$ cat src/rtl/lif_integrator.sv
// Leaky integrate-and-fire stage fed by plastic_neuron output_signal.
// Optional teacher feedback path enabled by LIF_ERROR_FEEDBACK_EN.
module lif_integrator #(
  parameter logic signed [31:0] THRESHOLD      = 32'sd65536,
  parameter int unsigned        LEAK_SHIFT     = 4,
  parameter int unsigned        REFRACT_CYCLES = 8,
  parameter logic signed [15:0] ERR_MAG        = 16'sd32
) (
  input  logic               clk,
  input  logic               rst,
  input  logic               in_valid,
  input  logic signed [31:0] in_data,
  output logic               in_ready,
  input  logic               target_spike,
  output logic               spike,
  output logic signed [31:0] membrane,
  output logic [15:0]        spike_count,
  output logic signed [15:0] feedback_error,
  output logic               learn_en
);

  localparam int CW =
    (REFRACT_CYCLES < 2) ? 1 : $clog2(REFRACT_CYCLES + 1);
  localparam logic [CW-1:0] RC = CW'(REFRACT_CYCLES);
  localparam logic signed [33:0] THR =
    {{2{THRESHOLD[31]}}, THRESHOLD};
  localparam logic signed [33:0] FLOOR = -THR;

  typedef enum logic {
    S_INTEG,
    S_REFRACT
  } state_t;

  state_t             state, state_n;
  logic [CW-1:0]      cnt, cnt_n;
  logic signed [31:0] mem_n;
  logic               spike_n;
  logic [15:0]        count_n;
  logic signed [15:0] ferr_n;
  logic               learn_n;

  logic               accept;
  logic               fire;
  logic signed [33:0] mem34;
  logic signed [33:0] leak;
  logic signed [33:0] m;

  assign in_ready = 1'b1;
  assign accept   = in_valid & in_ready;

  assign mem34 = {{2{membrane[31]}}, membrane};
  assign leak  = mem34 >>> LEAK_SHIFT;
  assign m     = mem34 - leak + {{2{in_data[31]}}, in_data};
  assign fire  = (state == S_INTEG) && accept && (m >= THR);

  always_ff @(posedge clk) begin
    if (rst) begin
      state          <= S_INTEG;
      cnt            <= '0;
      membrane       <= '0;
      spike          <= 1'b0;
      spike_count    <= '0;
      feedback_error <= '0;
      learn_en       <= 1'b0;
    end else begin
      state          <= state_n;
      cnt            <= cnt_n;
      membrane       <= mem_n;
      spike          <= spike_n;
      spike_count    <= count_n;
      feedback_error <= ferr_n;
      learn_en       <= learn_n;
    end
  end

  always_comb begin
    state_n = state;
    cnt_n   = cnt;
    mem_n   = membrane;
    spike_n = 1'b0;
    count_n = spike_count;
    unique case (state)
      S_INTEG: begin
        if (fire) begin
          spike_n = 1'b1;
          mem_n   = '0;
          if (spike_count != 16'hFFFF)
            count_n = spike_count + 16'd1;
          if (REFRACT_CYCLES != 0) begin
            state_n = S_REFRACT;
            cnt_n   = RC;
          end
        end else if (accept) begin
          if (m < FLOOR)
            mem_n = FLOOR[31:0];
          else
            mem_n = m[31:0];
        end
      end
      S_REFRACT: begin
        // samples arriving here are consumed and dropped
        mem_n = '0;
        if (cnt != '0)
          cnt_n = cnt - 1'b1;
        if (cnt <= 1)
          state_n = S_INTEG;
      end
      default: begin
        state_n = S_INTEG;
        cnt_n   = '0;
        mem_n   = '0;
      end
    endcase
  end

`ifdef LIF_ERROR_FEEDBACK_EN
  always_comb begin
    ferr_n  = '0;
    learn_n = 1'b0;
    if (state == S_INTEG && accept) begin
      if (target_spike && !fire) begin
        ferr_n  = ERR_MAG;
        learn_n = 1'b1;
      end else if (!target_spike && fire) begin
        ferr_n  = -ERR_MAG;
        learn_n = 1'b1;
      end
    end
  end
`else
  logic unused_target;
  assign unused_target = target_spike;
  assign ferr_n  = '0;
  assign learn_n = 1'b0;
`endif

endmodule

$ cat config.mk
export PLATFORM = asap7
export DESIGN_NAME = lif_integrator
export DESIGN_NICKNAME = d
export VERILOG_FILES = /design/src/rtl/lif_integrator.sv
export SDC_FILE = /design/constraint.sdc
export NUM_CORES = 1
export LEC_CHECK = 0
export BUFFER_PORTS_ARGS = -buffer_cell BUFx2_ASAP7_75t_R
export CORE_ASPECT_RATIO = 0.7
export CORE_MARGIN = 1
export CORE_UTILIZATION = 60
export CORNER = BC
export CTS_BUF_LIST = BUFx4_ASAP7_75t_R BUFx8_ASAP7_75t_R
export DETAILED_ROUTE_END_ITERATION = 12
export HOLD_SLACK_MARGIN = 6.0
export PLACE_DENSITY = 0.85
export SYNTH_ARGS = -nofsm -noshare
export SYNTH_HDL_FRONTEND = slang
export SYNTH_SLANG_ARGS = --single-unit
$ cat constraint.sdc
# times in ps, capacitances in fF
create_clock -name clk -period 547 [get_ports clk]
set_clock_uncertainty 15 [all_clocks]
set_input_delay 109.4 -clock clk [delete_from_list [all_inputs] [get_ports clk]]
set_output_delay 109.4 -clock clk [all_outputs]
set_load 2 [all_outputs]
$ cat asap7_excerpts/config.mk
# Some lines of asap7/config.mk
# A value set with ?= is a default, which the design's own settings replace.
export DONT_USE_CELLS          = *x1p*_ASAP7* *xp*_ASAP7*
export DONT_USE_CELLS          += SDF* ICG*
export IO_PLACER_H             ?= M4
export IO_PLACER_V             ?= M5
export MIN_ROUTING_LAYER       ?= M2
export MIN_CLK_ROUTING_LAYER   ?= M4
export MAX_ROUTING_LAYER       ?= M7
$ cat asap7_excerpts/tech.lef
# Some lines of asap7/lef/asap7_tech_1x_201209.lef
LAYER M2
  TYPE ROUTING ;
  DIRECTION HORIZONTAL ;
  WIDTH 0.018 ;
  PITCH 0.045 0.036 ;
END M2
LAYER M3
  TYPE ROUTING ;
  DIRECTION VERTICAL ;
  PITCH 0.036 ;
  WIDTH 0.018 ;
END M3
LAYER M4
  TYPE ROUTING ;
  DIRECTION HORIZONTAL ;
  PITCH 0.048 ;
  WIDTH 0.024 ;
END M4
LAYER M5
  TYPE ROUTING ;
  DIRECTION VERTICAL ;
  PITCH 0.048 ;
  WIDTH 0.024 ;
END M5
LAYER M6
  TYPE ROUTING ;
  DIRECTION HORIZONTAL ;
  PITCH 0.064 ;
  WIDTH 0.032 ;
END M6
LAYER M7
  TYPE ROUTING ;
  DIRECTION VERTICAL ;
  PITCH 0.064 ;
  WIDTH 0.032 ;
  TYPE ROUTING ;
  DIRECTION VERTICAL ;
END M7
# Some lines of asap7/lef/asap7sc7p5t_28_R_1x_220121a.lef
SITE asap7sc7p5t
  CLASS CORE ;
  SIZE 0.054 BY 0.270 ;
END asap7sc7p5t
$ cat asap7_excerpts/setRC.tcl
# Some lines of asap7/setRC.tcl
# Resistance in kohm and capacitance in fF, per um of wire. Final timing uses extracted values instead.
set_layer_rc -layer M2 -resistance 4.62311E-02 -capacitance 1.84542E-01
set_layer_rc -layer M3 -resistance 3.63251E-02 -capacitance 1.53955E-01
set_layer_rc -layer M4 -resistance 2.03083E-02 -capacitance 1.89434E-01
set_layer_rc -layer M5 -resistance 1.93005E-02 -capacitance 1.71593E-01
set_layer_rc -layer M6 -resistance 1.18619E-02 -capacitance 1.76146E-01
set_layer_rc -layer M7 -resistance 1.25311E-02 -capacitance 1.47030E-01
set_wire_rc -signal -resistance 3.23151E-02 -capacitance 1.73323E-01
set_wire_rc -clock -resistance 5.13971E-02 -capacitance 1.44549E-01
$ cat asap7_excerpts/cells.lib
/* An excerpt, not the whole library; the values are those that the flow read. Cells: for some kinds
   of gate, the type with the most total area after synthesis (run 1). It also covers part of the
   worst setup path after synthesis (run 1). Some of that path's arcs have their delay table, with
   only the index points near the path's slews and loads. Of an arc's conditions, only those that
   set its delay on the path are kept. Units and nominal conditions, the same in each file, are
   given once. Everything else is left out. */
/* asap7/lib/NLDM/asap7sc7p5t_AO_RVT_FF_nldm_211120.lib.gz */
library (asap7sc7p5t_AO_RVT_FF_nldm_211120) {
  delay_model : table_lookup;
  capacitive_load_unit (1,ff);
  leakage_power_unit : "1pW";
  time_unit : "1ps";
  voltage_unit : "1V";
  nom_temperature : 0;
  nom_voltage : 0.77;
  operating_conditions (PVT_0P77V_0C) {
    process : 1;
    temperature : 0;
    voltage : 0.77;
  }
  lu_table_template (delay_template_7x7_x1) {
    variable_1 : input_net_transition;
    variable_2 : total_output_net_capacitance;
  }
  cell (AO21x1_ASAP7_75t_R) {
    area : 0.08748;
    leakage_power () {
      value : 82.0151;
    }
    pin (Y) {
      direction : output;
      function : "(A1 * A2) + (B)";
      timing () {
        related_pin : "A1";
        timing_sense : positive_unate;
        timing_type : combinational;
        cell_fall (delay_template_7x7_x1) {
          index_1 ("5, 10, 20, 40");
          index_2 ("0.72, 1.44, 2.88");
          values ( \
            "14.2571, 16.4411, 20.2241", \
            "15.7496, 17.9323, 21.7202", \
            "18.6259, 20.8265, 24.6215", \
            "22.8343, 25.0844, 28.9883" \
          );
        }
      }
    }
    pin (A1) {
      direction : input;
      capacitance : 0.620008;
    }
    pin (A2) {
      direction : input;
      capacitance : 0.634173;
    }
    pin (B) {
      direction : input;
      capacitance : 0.634463;
    }
  }
}
/* asap7/lib/NLDM/asap7sc7p5t_INVBUF_RVT_FF_nldm_220122.lib.gz */
library (asap7sc7p5t_INVBUF_RVT_FF_nldm_211120) {
  lu_table_template (delay_template_7x7_x1) {
    variable_1 : input_net_transition;
    variable_2 : total_output_net_capacitance;
  }
  cell (BUFx6f_ASAP7_75t_R) {
    area : 0.1458;
    pin (Y) {
      direction : output;
      function : "A";
      timing () {
        related_pin : "A";
        timing_sense : positive_unate;
        timing_type : combinational;
        cell_fall (delay_template_7x7_x1) {
          index_1 ("5, 10, 20");
          index_2 ("5.76, 11.52");
          values ( \
            "13.293, 16.0337", \
            "14.9841, 17.745", \
            "18.0847, 20.795" \
          );
        }
      }
    }
    pin (A) {
      direction : input;
      capacitance : 1.33316;
    }
  }
  cell (INVx1_ASAP7_75t_R) {
    area : 0.04374;
    pin (Y) {
      direction : output;
      function : "!A";
      timing () {
        related_pin : "A";
        timing_sense : negative_unate;
        timing_type : combinational;
        cell_rise (delay_template_7x7_x1) {
          index_1 ("20, 40");
          index_2 ("1.44, 2.88");
          values ( \
            "11.5546, 16.0743", \
            "15.3862, 21.4407" \
          );
        }
      }
    }
    pin (A) {
      direction : input;
      capacitance : 0.683716;
    }
  }
}
/* asap7/lib/NLDM/asap7sc7p5t_OA_RVT_FF_nldm_211120.lib.gz */
library (asap7sc7p5t_OA_RVT_FF_nldm_211120) {
  lu_table_template (delay_template_7x7_x1) {
    variable_1 : input_net_transition;
    variable_2 : total_output_net_capacitance;
  }
  cell (OA211x2_ASAP7_75t_R) {
    area : 0.11664;
    pin (Y) {
      direction : output;
      function : "(A1 * B * C) + (A2 * B * C)";
      timing () {
        related_pin : "A1";
        timing_sense : positive_unate;
        timing_type : combinational;
        cell_fall (delay_template_7x7_x1) {
          index_1 ("10, 20, 40");
          index_2 ("1.44, 2.88");
          values ( \
            "23.382, 26.1797", \
            "25.5373, 28.3181", \
            "29.6306, 32.4652" \
          );
        }
      }
    }
    pin (A1) {
      direction : input;
      capacitance : 0.541166;
    }
    pin (A2) {
      direction : input;
      capacitance : 0.570419;
    }
    pin (B) {
      direction : input;
      capacitance : 0.437017;
    }
    pin (C) {
      direction : input;
      capacitance : 0.447261;
    }
  }
}
/* asap7/lib/NLDM/asap7sc7p5t_SIMPLE_RVT_FF_nldm_211120.lib.gz */
library (asap7sc7p5t_SIMPLE_RVT_FF_nldm_250407) {
  lu_table_template (delay_template_7x7) {
    variable_1 : input_net_transition;
    variable_2 : total_output_net_capacitance;
  }
  cell (AND2x2_ASAP7_75t_R) {
    area : 0.08748;
    cell_leakage_power : 91.3895;
    leakage_power () {
      value : 91.3895;
    }
    pin (Y) {
      direction : output;
      function : "(A * B)";
    }
    pin (A) {
      direction : input;
      capacitance : 0.565527;
    }
    pin (B) {
      direction : input;
      capacitance : 0.577011;
    }
  }
  cell (AND2x4_ASAP7_75t_R) {
    area : 0.1458;
    pin (Y) {
      direction : output;
      function : "(A * B)";
      timing () {
        related_pin : "B";
        timing_sense : positive_unate;
        timing_type : combinational;
        cell_rise (delay_template_7x7) {
          index_1 ("10, 20, 40");
          index_2 ("2.88, 5.76");
          values ( \
            "15.5063, 17.9984", \
            "18.0845, 20.5913", \
            "21.4356, 23.9774" \
          );
        }
      }
    }
    pin (A) {
      direction : input;
      capacitance : 1.12829;
    }
    pin (B) {
      direction : input;
      capacitance : 1.0873;
    }
  }
  cell (FAx1_ASAP7_75t_R) {
    area : 0.20412;
    cell_leakage_power : 145.43;
    leakage_power () {
      value : 145.43;
    }
    pin (CON) {
      direction : output;
      function : "(!A * !B) + (!A * !CI) + (!B * !CI)";
      timing () {
        related_pin : "A";
        timing_sense : negative_unate;
        timing_type : combinational;
        when : "(B * !CI)";
        cell_rise (delay_template_7x7) {
          index_1 ("10, 20");
          index_2 ("1.44, 2.88, 5.76, 11.52");
          values ( \
            "19.193, 26.6919, 41.5799, 71.2777", \
            "21.6702, 29.188, 44.1122, 73.8166" \
          );
        }
      }
    }
    pin (SN) {
      direction : output;
      function : "(A * B * !CI) + (A * !B * CI) + (!A * B * CI) + (!A * !B * !CI)";
    }
    pin (A) {
      direction : input;
      capacitance : 2.04328;
    }
    pin (B) {
      direction : input;
      capacitance : 2.24198;
    }
    pin (CI) {
      direction : input;
      capacitance : 1.65129;
    }
  }
  cell (XOR2x2_ASAP7_75t_R) {
    area : 0.16038;
    cell_leakage_power : 157.72;
    leakage_power () {
      value : 157.72;
    }
    pin (Y) {
      direction : output;
      function : "(A * !B) + (!A * B)";
    }
    pin (A) {
      direction : input;
      capacitance : 0.995826;
    }
    pin (B) {
      direction : input;
      capacitance : 1.08174;
    }
  }
}
/* asap7/lib/NLDM/asap7sc7p5t_SEQ_RVT_FF_nldm_220123.lib */
library (asap7sc7p5t_SEQ_RVT_FF_nldm_220123) {
  cell (DFFHQNx1_ASAP7_75t_R) {
    area : 0.2916;
    leakage_power () {
      value : 150.698;
    }
    pin (QN) {
      direction : output;
      function : "IQN";
    }
    pin (CLK) {
      direction : input;
      capacitance : 0.52201;
    }
    pin (D) {
      direction : input;
      capacitance : 0.62135;
    }
    ff (IQN,IQNN) {
      clocked_on : "CLK";
      next_state : "!D";
    }
  }
}
The excerpt's cells in the synthesized netlist (run 1)

Instances and area:

| library cell     | count | total area (sq um) |
|---|---|---|
| DFFHQNx1         | 54    | 15.746 |
| FAx1             | 31    | 6.328 |
| XOR2x2           | 36    | 5.774 |
| AND2x2           | 64    | 5.599 |
| AO21x1           | 45    | 3.937 |
| INVx1            | 90    | 3.937 |
| AND2x4           | 10    | 1.458 |
| OA211x2          | 7     | 0.816 |
| BUFx6f           | 3     | 0.437 |
| other types (38) | 353   | 40.503 |
| total            | 693   | 84.535 |

Slew, load and delay along the worst setup path after synthesis (run 1)

OpenSTA, ideal clock, no wires.

Path type: input to register
Input arrival: 109.4 ps

Arc by arc:

| library cell | timing arc | transitions  | input slew (ps) | load capacitance (fF) | arc delay (ps) |
|---|---|---|---|---|---|
| INVx1        | A -> Y     | rise -> fall | 0.0             | 2.04                  | 6.2 |
| FAx1         | A -> CON   | fall -> rise | 10.6            | 4.03                  | 32.8 |
| FAx1         | CON -> SN  | rise -> fall | 62.3            | 1.95                  | 23.1 |
| INVx1        | A -> Y     | fall -> rise | 36.8            | 1.65                  | 15.6 |
| FAx1         | CI -> CON  | rise -> fall | 19.0            | 2.16                  | 21.2 |
| MAJx2        | C -> Y     | fall -> fall | 31.1            | 1.08                  | 24.8 |
| MAJx2        | C -> Y     | fall -> fall | 9.4             | 2.96                  | 23.3 |
| AO21x1       | A1 -> Y    | fall -> fall | 13.5            | 2.55                  | 21.9 |
| OA211x2      | A1 -> Y    | fall -> fall | 15.8            | 1.13                  | 24.0 |
| OR5x1        | D -> Y     | fall -> fall | 10.5            | 0.43                  | 30.8 |
| OA211x2      | B -> Y     | fall -> fall | 9.7             | 2.49                  | 29.2 |
| OR3x2        | C -> Y     | fall -> fall | 13.9            | 4.99                  | 32.4 |
| AO21x1       | B -> Y     | fall -> fall | 19.1            | 0.65                  | 17.8 |
| OA33x2       | B3 -> Y    | fall -> fall | 7.1             | 1.33                  | 25.2 |
| BUFx6f       | A -> Y     | fall -> fall | 11.8            | 8.88                  | 17.0 |
| BUFx12f      | A -> Y     | fall -> fall | 11.0            | 11.04                 | 15.8 |
| OAI22x1      | B1 -> Y    | fall -> rise | 9.2             | 1.09                  | 11.0 |
| AND2x4       | B -> Y     | rise -> rise | 20.2            | 0.62                  | 16.1 |

Arrival time: 497.6 ps
Required time: 517.1 ps
Slack: 19.5 ps

==> impl_results.md, run 1 <==
* Status: finished, final reports clean
* Core area at between 100 and 150 um^2
* Reg2reg path depth at 14
* DR vias/cell at 7.783
* # rows at 36
* M2 track demand over resource at 0.2622
* Initial core utilization at 0.6147
* Crit path required time at 571 ps
* CP max FO at 11
* # diodes at 0
* M3 Use GR at 0.2293
* Syn Area/Cell at 0.1220 um^2
* Sequential area share after synthesis at 0.1863
* CTS max path bufs at 2
* Tmin final at between 500 and 600 ps
* #FFs+latches synth at 54
* Post-CTS setup buffers at 0
* M4 Use GR at 0.03358
* Reg2Reg Launch Point: membrane[9]$_SDFFE_PP0P_
* DRC at 0
* Worst skew pair latency at 48 ps
* Synth area leader: DFFHQNx1
* Largest net degree at the start of global routing at 36
* Die Y at 11.93 um
* Startpoint Class: primary input
* Largest cells by area after synthesis: DFFHQNx1 (19%), FAx1 (7.5%), XOR2x2 (6.8%)
* CTS H-tree lvls at 2
* Slew Limit Fails at 0
* Critical path type: in2reg
* Worst Hold Class: reg2reg
* Cell count after synthesis at 693
* TritonCTS clock tree: done
* Vias in the first global route at ~6,200
* HP Start: spike_count[15]$_SDFFE_PP0P_
* Synth Warn # at 1
* Post-DRT Antenna Nets at 0
* HPWL after DPL at 1513 um
* Setup crit end kind: flop
* Detailed Routing Iterations Pass 1 at 4
* Main flop type after synthesis: DFFHQNx1
* Die X-Extent at 16.19 um
* FFs w/ async S/R, synth at 0
* Worst VDD drop at 5889 uV
* Most numerous cell in the Yosys netlist: INVx1
* Share of layout cells above drive strength 1 at 0.4353
* Hold depth at 1
* CTS root buf: BUFx4
* RSZ-0062 raised after global routing: false
* Max transition margin at 0.2311
* # clock sinks at 54
* First-pass GRT wire length at 2883 um
* Area grow syn2layout at 10.62%
* Hold_buf cts at 0
* Most used routing layer: M2
* GRT Residual Overflow at 0
* Leak at between 60 and 70 nW
* Dpl cells at 852
* Full die area at 193.1 um^2
* TritonCTS buffer count at 5
* Nets at ~850
* Tot GR Track Use at 0.1140
* Via count at 6,693
* Number of distinct library cells after synthesis at 47
* Maxcap violations at 0
* Synth top area share at 0.1863
* I/O Pins at 103
* Post-layout util at 0.6800
* DR WL/cell at between 2 and 2.5 um
* Total Wirelength at 1813 um
* Hold Path End: spike_count[15]$_SDFFE_PP0P_
* Hold violation total from the final report at 0
* Flop2flop setup slack at 54 ps
* RD Place Congestion at just under 0.6
* Crit path DAT at ~530 ps
* Area of the mapped netlist at 84.54 um^2
* Final period util at 0.9164
* Worst r2r dst: membrane[15]$_SDFFE_PP0P_
* Worst Tran Pin Value at between 200 and 250 ps
* DR iter-0 viols at roughly 130
* Final Non-Filler Cells at between 800 and 900
* Cts repair resizes at 0
* Pwr/cell area at 16,940 mW/mm^2
* Top post-synthesis cells by count: INVx1 (90), AND2x2 (64), DFFHQNx1 (54), AO21x1 (45), XOR2x2 (36)
* Final setup fails at 0
* PortBufs at 83
* Clock transition at the registers of the reported paths at 26 ps
* FMAX at around 2000 MHz
-- per-layer routing --
metal	share of wire	wire, um
M6	0	0
M7	0	0
M5	0.041	74
M3	0.48	864
M2	0.34	616
M4	0.14	256
-- cells by family (layout without fill, tap and decap cells) --
kind of cell	Yosys count	count (layout)	synth area share
compound gates	167	167	0.2346
xor+xnor	63	63	0.1197
fa+ha+maj	57	57	0.1152
buf+inv	125	204	0.08296
flops	54	54	0.1863
other cells	2	18	0.001035
simple gates	225	225	0.2603
-- state kept, by name, summed over array words and instances, names as in the netlist --
register	count
spike	1
spike_count	16
cnt	4
state	1
membrane	32
-- per-stage QoR --
step	total power, mW	area [um^2]	TNS, ps	setup WS, ps	hold WS [ps]
floorplan	1.337	85.23	0	19.45	23.74
global placement	1.471	92.50	0	3.203	24.69
detailed placement	1.490	92.50	-27.55	-3.711	26.32
CTS	1.573	93.52	0	50.78	27.35
global route	1.627	93.52	0	34.91	29.45
finish	1.584	93.52	0	45.74	27.55
-- critical path: stages --
cell and delay [ps]:
BUFx2 11, INVx1 9, FAx1 74, XOR2x2 42, AND4x1 26, AO21x1 24
AO32x1 28, AO221x1 27, XNOR2x2 28, OR4x1 24, OR5x1 33, OA33x2 30
BUFx6f 18, OAI22x1 15, AND2x4 20
-- placed cells by master (no fill, tap or decap), types with 2 or more instances in the layout --
master / n
BUFx2: 83
OR2x2: 12
TIELOx1: 17
DFFHQNx1: 54
FAx1: 31
OA21x2: 32
NAND2x1: 11
AND4x2: 3
BUFx4: 5
AND5x1: 6
AND2x4: 10
OR3x1: 29
AO211x2: 3
OA211x2: 7
OR5x1: 5
AND2x2: 64
MAJx2: 26
XOR2x2: 36
AO21x1: 45
INVx1: 90
AND3x1: 23
OR3x2: 2
OR4x1: 6
AOI211x1: 4
AO32x1: 6
BUFx6f: 3
NAND3x1: 6
XNOR2x2: 26
AND4x1: 19
AO221x1: 13
NOR2x1: 24
AO31x2: 4
BUFx3: 20
AOI21x1: 17
NOR3x1: 4
OAI21x1: 16
OAI22x1: 15
-- report_power, final --
group	leakage, nW	switching [mW]	internal (mW)
sequential	8.84	0.0303	0.187
combinational	53.6	0.635	0.648
clock	0.610	0.0565	0.0268
-- final cells by class --
type,count,area [um^2]
sequential,54,15.75
tap,72,2.100
clock inverter,3,0.5103
fill,680,44.00
tie,18,0.7873
timing repair buffer,106,8.238
clock buffer,5,0.5103
inverter,90,3.937
multi-input combinational,512,61.69
-- worst max path at each step --
stage                                            to  depth (start not counted)        from
final                     membrane[15]$_SDFFE_PP0P_                         15  in_data[5]
after global routing       membrane[4]$_SDFFE_PP0P_                         15  in_data[5]
after CTS                 membrane[15]$_SDFFE_PP0P_                         15  in_data[5]
after detailed placement  membrane[15]$_SDFFE_PP0P_                         15  in_data[5]
after global placement    membrane[15]$_SDFFE_PP0P_                         15  in_data[5]
after floorplan            membrane[4]$_SDFFE_PP0P_                         17  in_data[1]
No activity file was read; power rests on OpenSTA's default activity.
==> inputs of run 2 (changes only) <==
--- a/config.mk
+++ b/config.mk
@@ -8,12 +8,12 @@
 export BUFFER_PORTS_ARGS = -buffer_cell BUFx2_ASAP7_75t_R
 export CORE_ASPECT_RATIO = 0.7
 export CORE_MARGIN = 1
-export CORE_UTILIZATION = 60
+export CORE_UTILIZATION = 54
 export CORNER = BC
 export CTS_BUF_LIST = BUFx4_ASAP7_75t_R BUFx8_ASAP7_75t_R
 export DETAILED_ROUTE_END_ITERATION = 12
 export HOLD_SLACK_MARGIN = 6.0
-export PLACE_DENSITY = 0.85
+export PLACE_DENSITY = 0.81
 export SYNTH_ARGS = -nofsm -noshare
 export SYNTH_HDL_FRONTEND = slang
 export SYNTH_SLANG_ARGS = --single-unit
==> constraint.sdc (replaced) <==
# times in ps, capacitances in fF
create_clock -name clk -period 441 [get_ports clk]
set_clock_uncertainty 15 [all_clocks]
set_input_delay 88.2 -clock clk [delete_from_list [all_inputs] [get_ports clk]]
set_output_delay 88.2 -clock clk [all_outputs]
set_load 2 [all_outputs]
==> run 2 against run 1 <==
Compared with the run above:
- the flow now finishes with violations (setup timing)
- critical endpoint is now membrane[8]$_SDFFE_PP0P_
- routed wire length up 14%
- worst hold slack got worse by 1.1 ps
- flip-flop and latch count did not move
- sequential share of layout area decreased by 2.5 points
- largest cell class unchanged
- die area rose by 9.5%
- critical path type unchanged
- cell count up 21%
- via count up 13%
- final area grew 18%
==> impl_results.md, run 2 (synthesis results as in run 1) <==
* DRC at 0
* Nets at 1,028
* Tot GR Track Use at 0.1196
* Dpl cells at just over 1,000
* CTS max path bufs at 2
* Fin worst setup slack at -4.546 ps
* Post-DRT Antenna Nets at 0
* Worst Tran Pin Value at 165.4 ps
* Largest net degree at the start of global routing at 35
* Tmin final at 445.5 ps
* Hold Path End: spike_count[15]$_SDFFE_PP0P_
* DR WL/cell at just under 2 um
* WL M3 at 938 um
* Setup crit end kind: flop
* Max transition margin at 0.4831
* Status: finished with violations
* Initial core utilization at 0.5528
* Final Non-Filler Cells at roughly 1,000
* Die Y at roughly 12 um
* # clock sinks at 54
* Largest register by flop count: membrane
* Hold_buf cts at 0
* PortBufs at 83
* Share of layout cells above drive strength 1 at 0.5499
* Final period util at 1.010
* GRT Residual Overflow at 0
* DR vias/cell at 7.274
* Area grow syn2layout at 30.11%
* Hold depth at 1
* Flop2flop setup slack at -4 ps
* Setup TNS at -52.10 ps
* Worst r2r dst: membrane[8]$_SDFFE_PP0P_
* Worst Hold Class: reg2reg
* Worst skew pair latency at 50 ps
* Reg2Reg Launch Point: membrane[26]$_SDFFE_PP0P_
* DR iter-0 viols at ~190
* M2 Wirelength at approximately 760 um
* Hold violation total from the final report at 0
* HPWL after DPL at 1677 um
* Reg2reg path depth at 14
* Most frequent cells in the layout: BUFx3 (186), INVx1 (85), BUFx2 (82)
* Detailed Routing Iterations Pass 1 at 4
* Pwr/cell area at approximately 22,000 mW/mm^2
* Slew Limit Fails at 0
* # diodes at 0
* CTS H-tree lvls at 2
* Failing checks: setup timing
* Crit path DAT at approximately 470 ps
* Startpoint Class: primary input
* Clock transition at the registers of the reported paths at 29 ps
* First-pass GRT wire length at between 3000 and 4000 um
* TritonCTS clock tree: done
* I/O Pins at 103
* Worst VDD drop at a little over 9000 uV
* Core area at 152.9 um^2
* RSZ-0062 raised after global routing: true
* RD Place Congestion at approximately 0.67
* TritonCTS buffer count at 5
* Via count at 7,550
* Leak at just under 80 nW
* Die X-Extent at 16.95 um
* FMAX at 2244 MHz
* Vias in the first global route at between 7,000 and 8,000
* Hold WS at 26.45 ps
* Critical path type: in2reg
* DR WL M4 at 303 um
* Final setup fails at 23
* Full die area at 211.4 um^2
* Crit path required time at approximately 470 ps
* Total Wirelength at 2060 um
* CTS root buf: BUFx4
* Most common cell after layout, fill and taps aside: BUFx3
* Top Registers: membrane (32), spike_count (16), cnt (4)
* Maxcap violations at 0
* HP Start: spike_count[15]$_SDFFE_PP0P_
* Pre-CTS WS at -66.72 ps
* Max reg flops at 32
* # rows at 38
* CP max FO at 6
==> run 2: cell types whose count changed in the layout (fill, tap and decap cells not counted), moves of 2 or more <==
cell    before  now
BUFx3       20  186
INVx5        0    2
AND5x1       6    4
INVx2        0    3
BUFx6f       3    8
AND4x2       3    6
INVx1       90   85
AND5x2       1    3
INVx8        0    2
AND4x1      19   16
BUFx4f       0    2
==> run 2: what timing repair did <==
action | 4_1_cts | 5_1_grt
gates cloned | 2 | 0
gates resized for setup | 15 | 5
endpoints found under the setup margin | 36 | 35
pin swaps | 23 | 26
setup buffers | 11 | 6
==> run 2: worst max path at each step <==
stage                              start                          end  slack, ps  cells past startpoint
2_1_floorplan                 in_data[1]     membrane[5]$_SDFFE_PP0P_        -58                     17
3_3_place_gp                  in_data[1]     membrane[7]$_SDFFE_PP0P_        -61                     17
3_5_place_dp                  in_data[1]  spike_count[6]$_SDFFE_PP0P_        -67                     17
4_1_cts         membrane[1]$_SDFFE_PP0P_     membrane[8]$_SDFFE_PP0P_         -2                     16
6_report                      in_data[1]     membrane[8]$_SDFFE_PP0P_         -5                     17
5_1_grt        membrane[10]$_SDFFE_PP0P_     membrane[8]$_SDFFE_PP0P_        -16                     14
==> run 2: metal layers <==
metal  up-vias  track usage  part of all wire
M7           -            0                 0
M6           0            0            0.0039
M5           7      0.02052             0.026
M4          78      0.03646              0.15
M3         594       0.2278              0.46
M2        4034       0.2981              0.37
M1        2837            -                 -
==> run 2: power breakdown <==
group | internal (mW) | switching [mW]
Combinational | 1.09 | 0.910
Clock | 0.0347 | 0.0752
Sequential | 0.232 | 0.0262
==> run 2: final cells by class <==
class                           instances  area (um^2)
Clock buffer                            5       0.5103
Clock inverter                          3       0.3499
Fill cell                             735        42.92
Inverter                               90        4.112
Multi-Input combinational cell        513        62.34
Sequential cell                        54        15.76
Tap cell                               76        2.216
Tie cell                               18       0.7873
Timing Repair Buffer                  279        23.91
==> run 2: stage by stage <==
stage	utilization	cell area (um^2)	total power, mW
3_5_place_dp	0.6966	106.5	2.172
5_1_grt	0.7193	110.0	2.440
6_report	0.7193	110.0	2.372
2_1_floorplan	-	85.53	1.665
4_1_cts	0.7149	109.3	2.330
3_3_place_gp	0.6966	106.5	2.145
==> run 2: worst max-delay path: stages <==
cell	delay, ps
BUFx12f	10
INVx8	4
FAx1	45
INVx1	16
FAx1	22
MAJx2	25
MAJx2	22
AO21x1	21
OA211x2	25
OR5x1	26
OA211x2	33
OR3x2	28
AO21x1	17
OA33x2	31
BUFx6f	19
OAI22x1	13
AND2x4	17
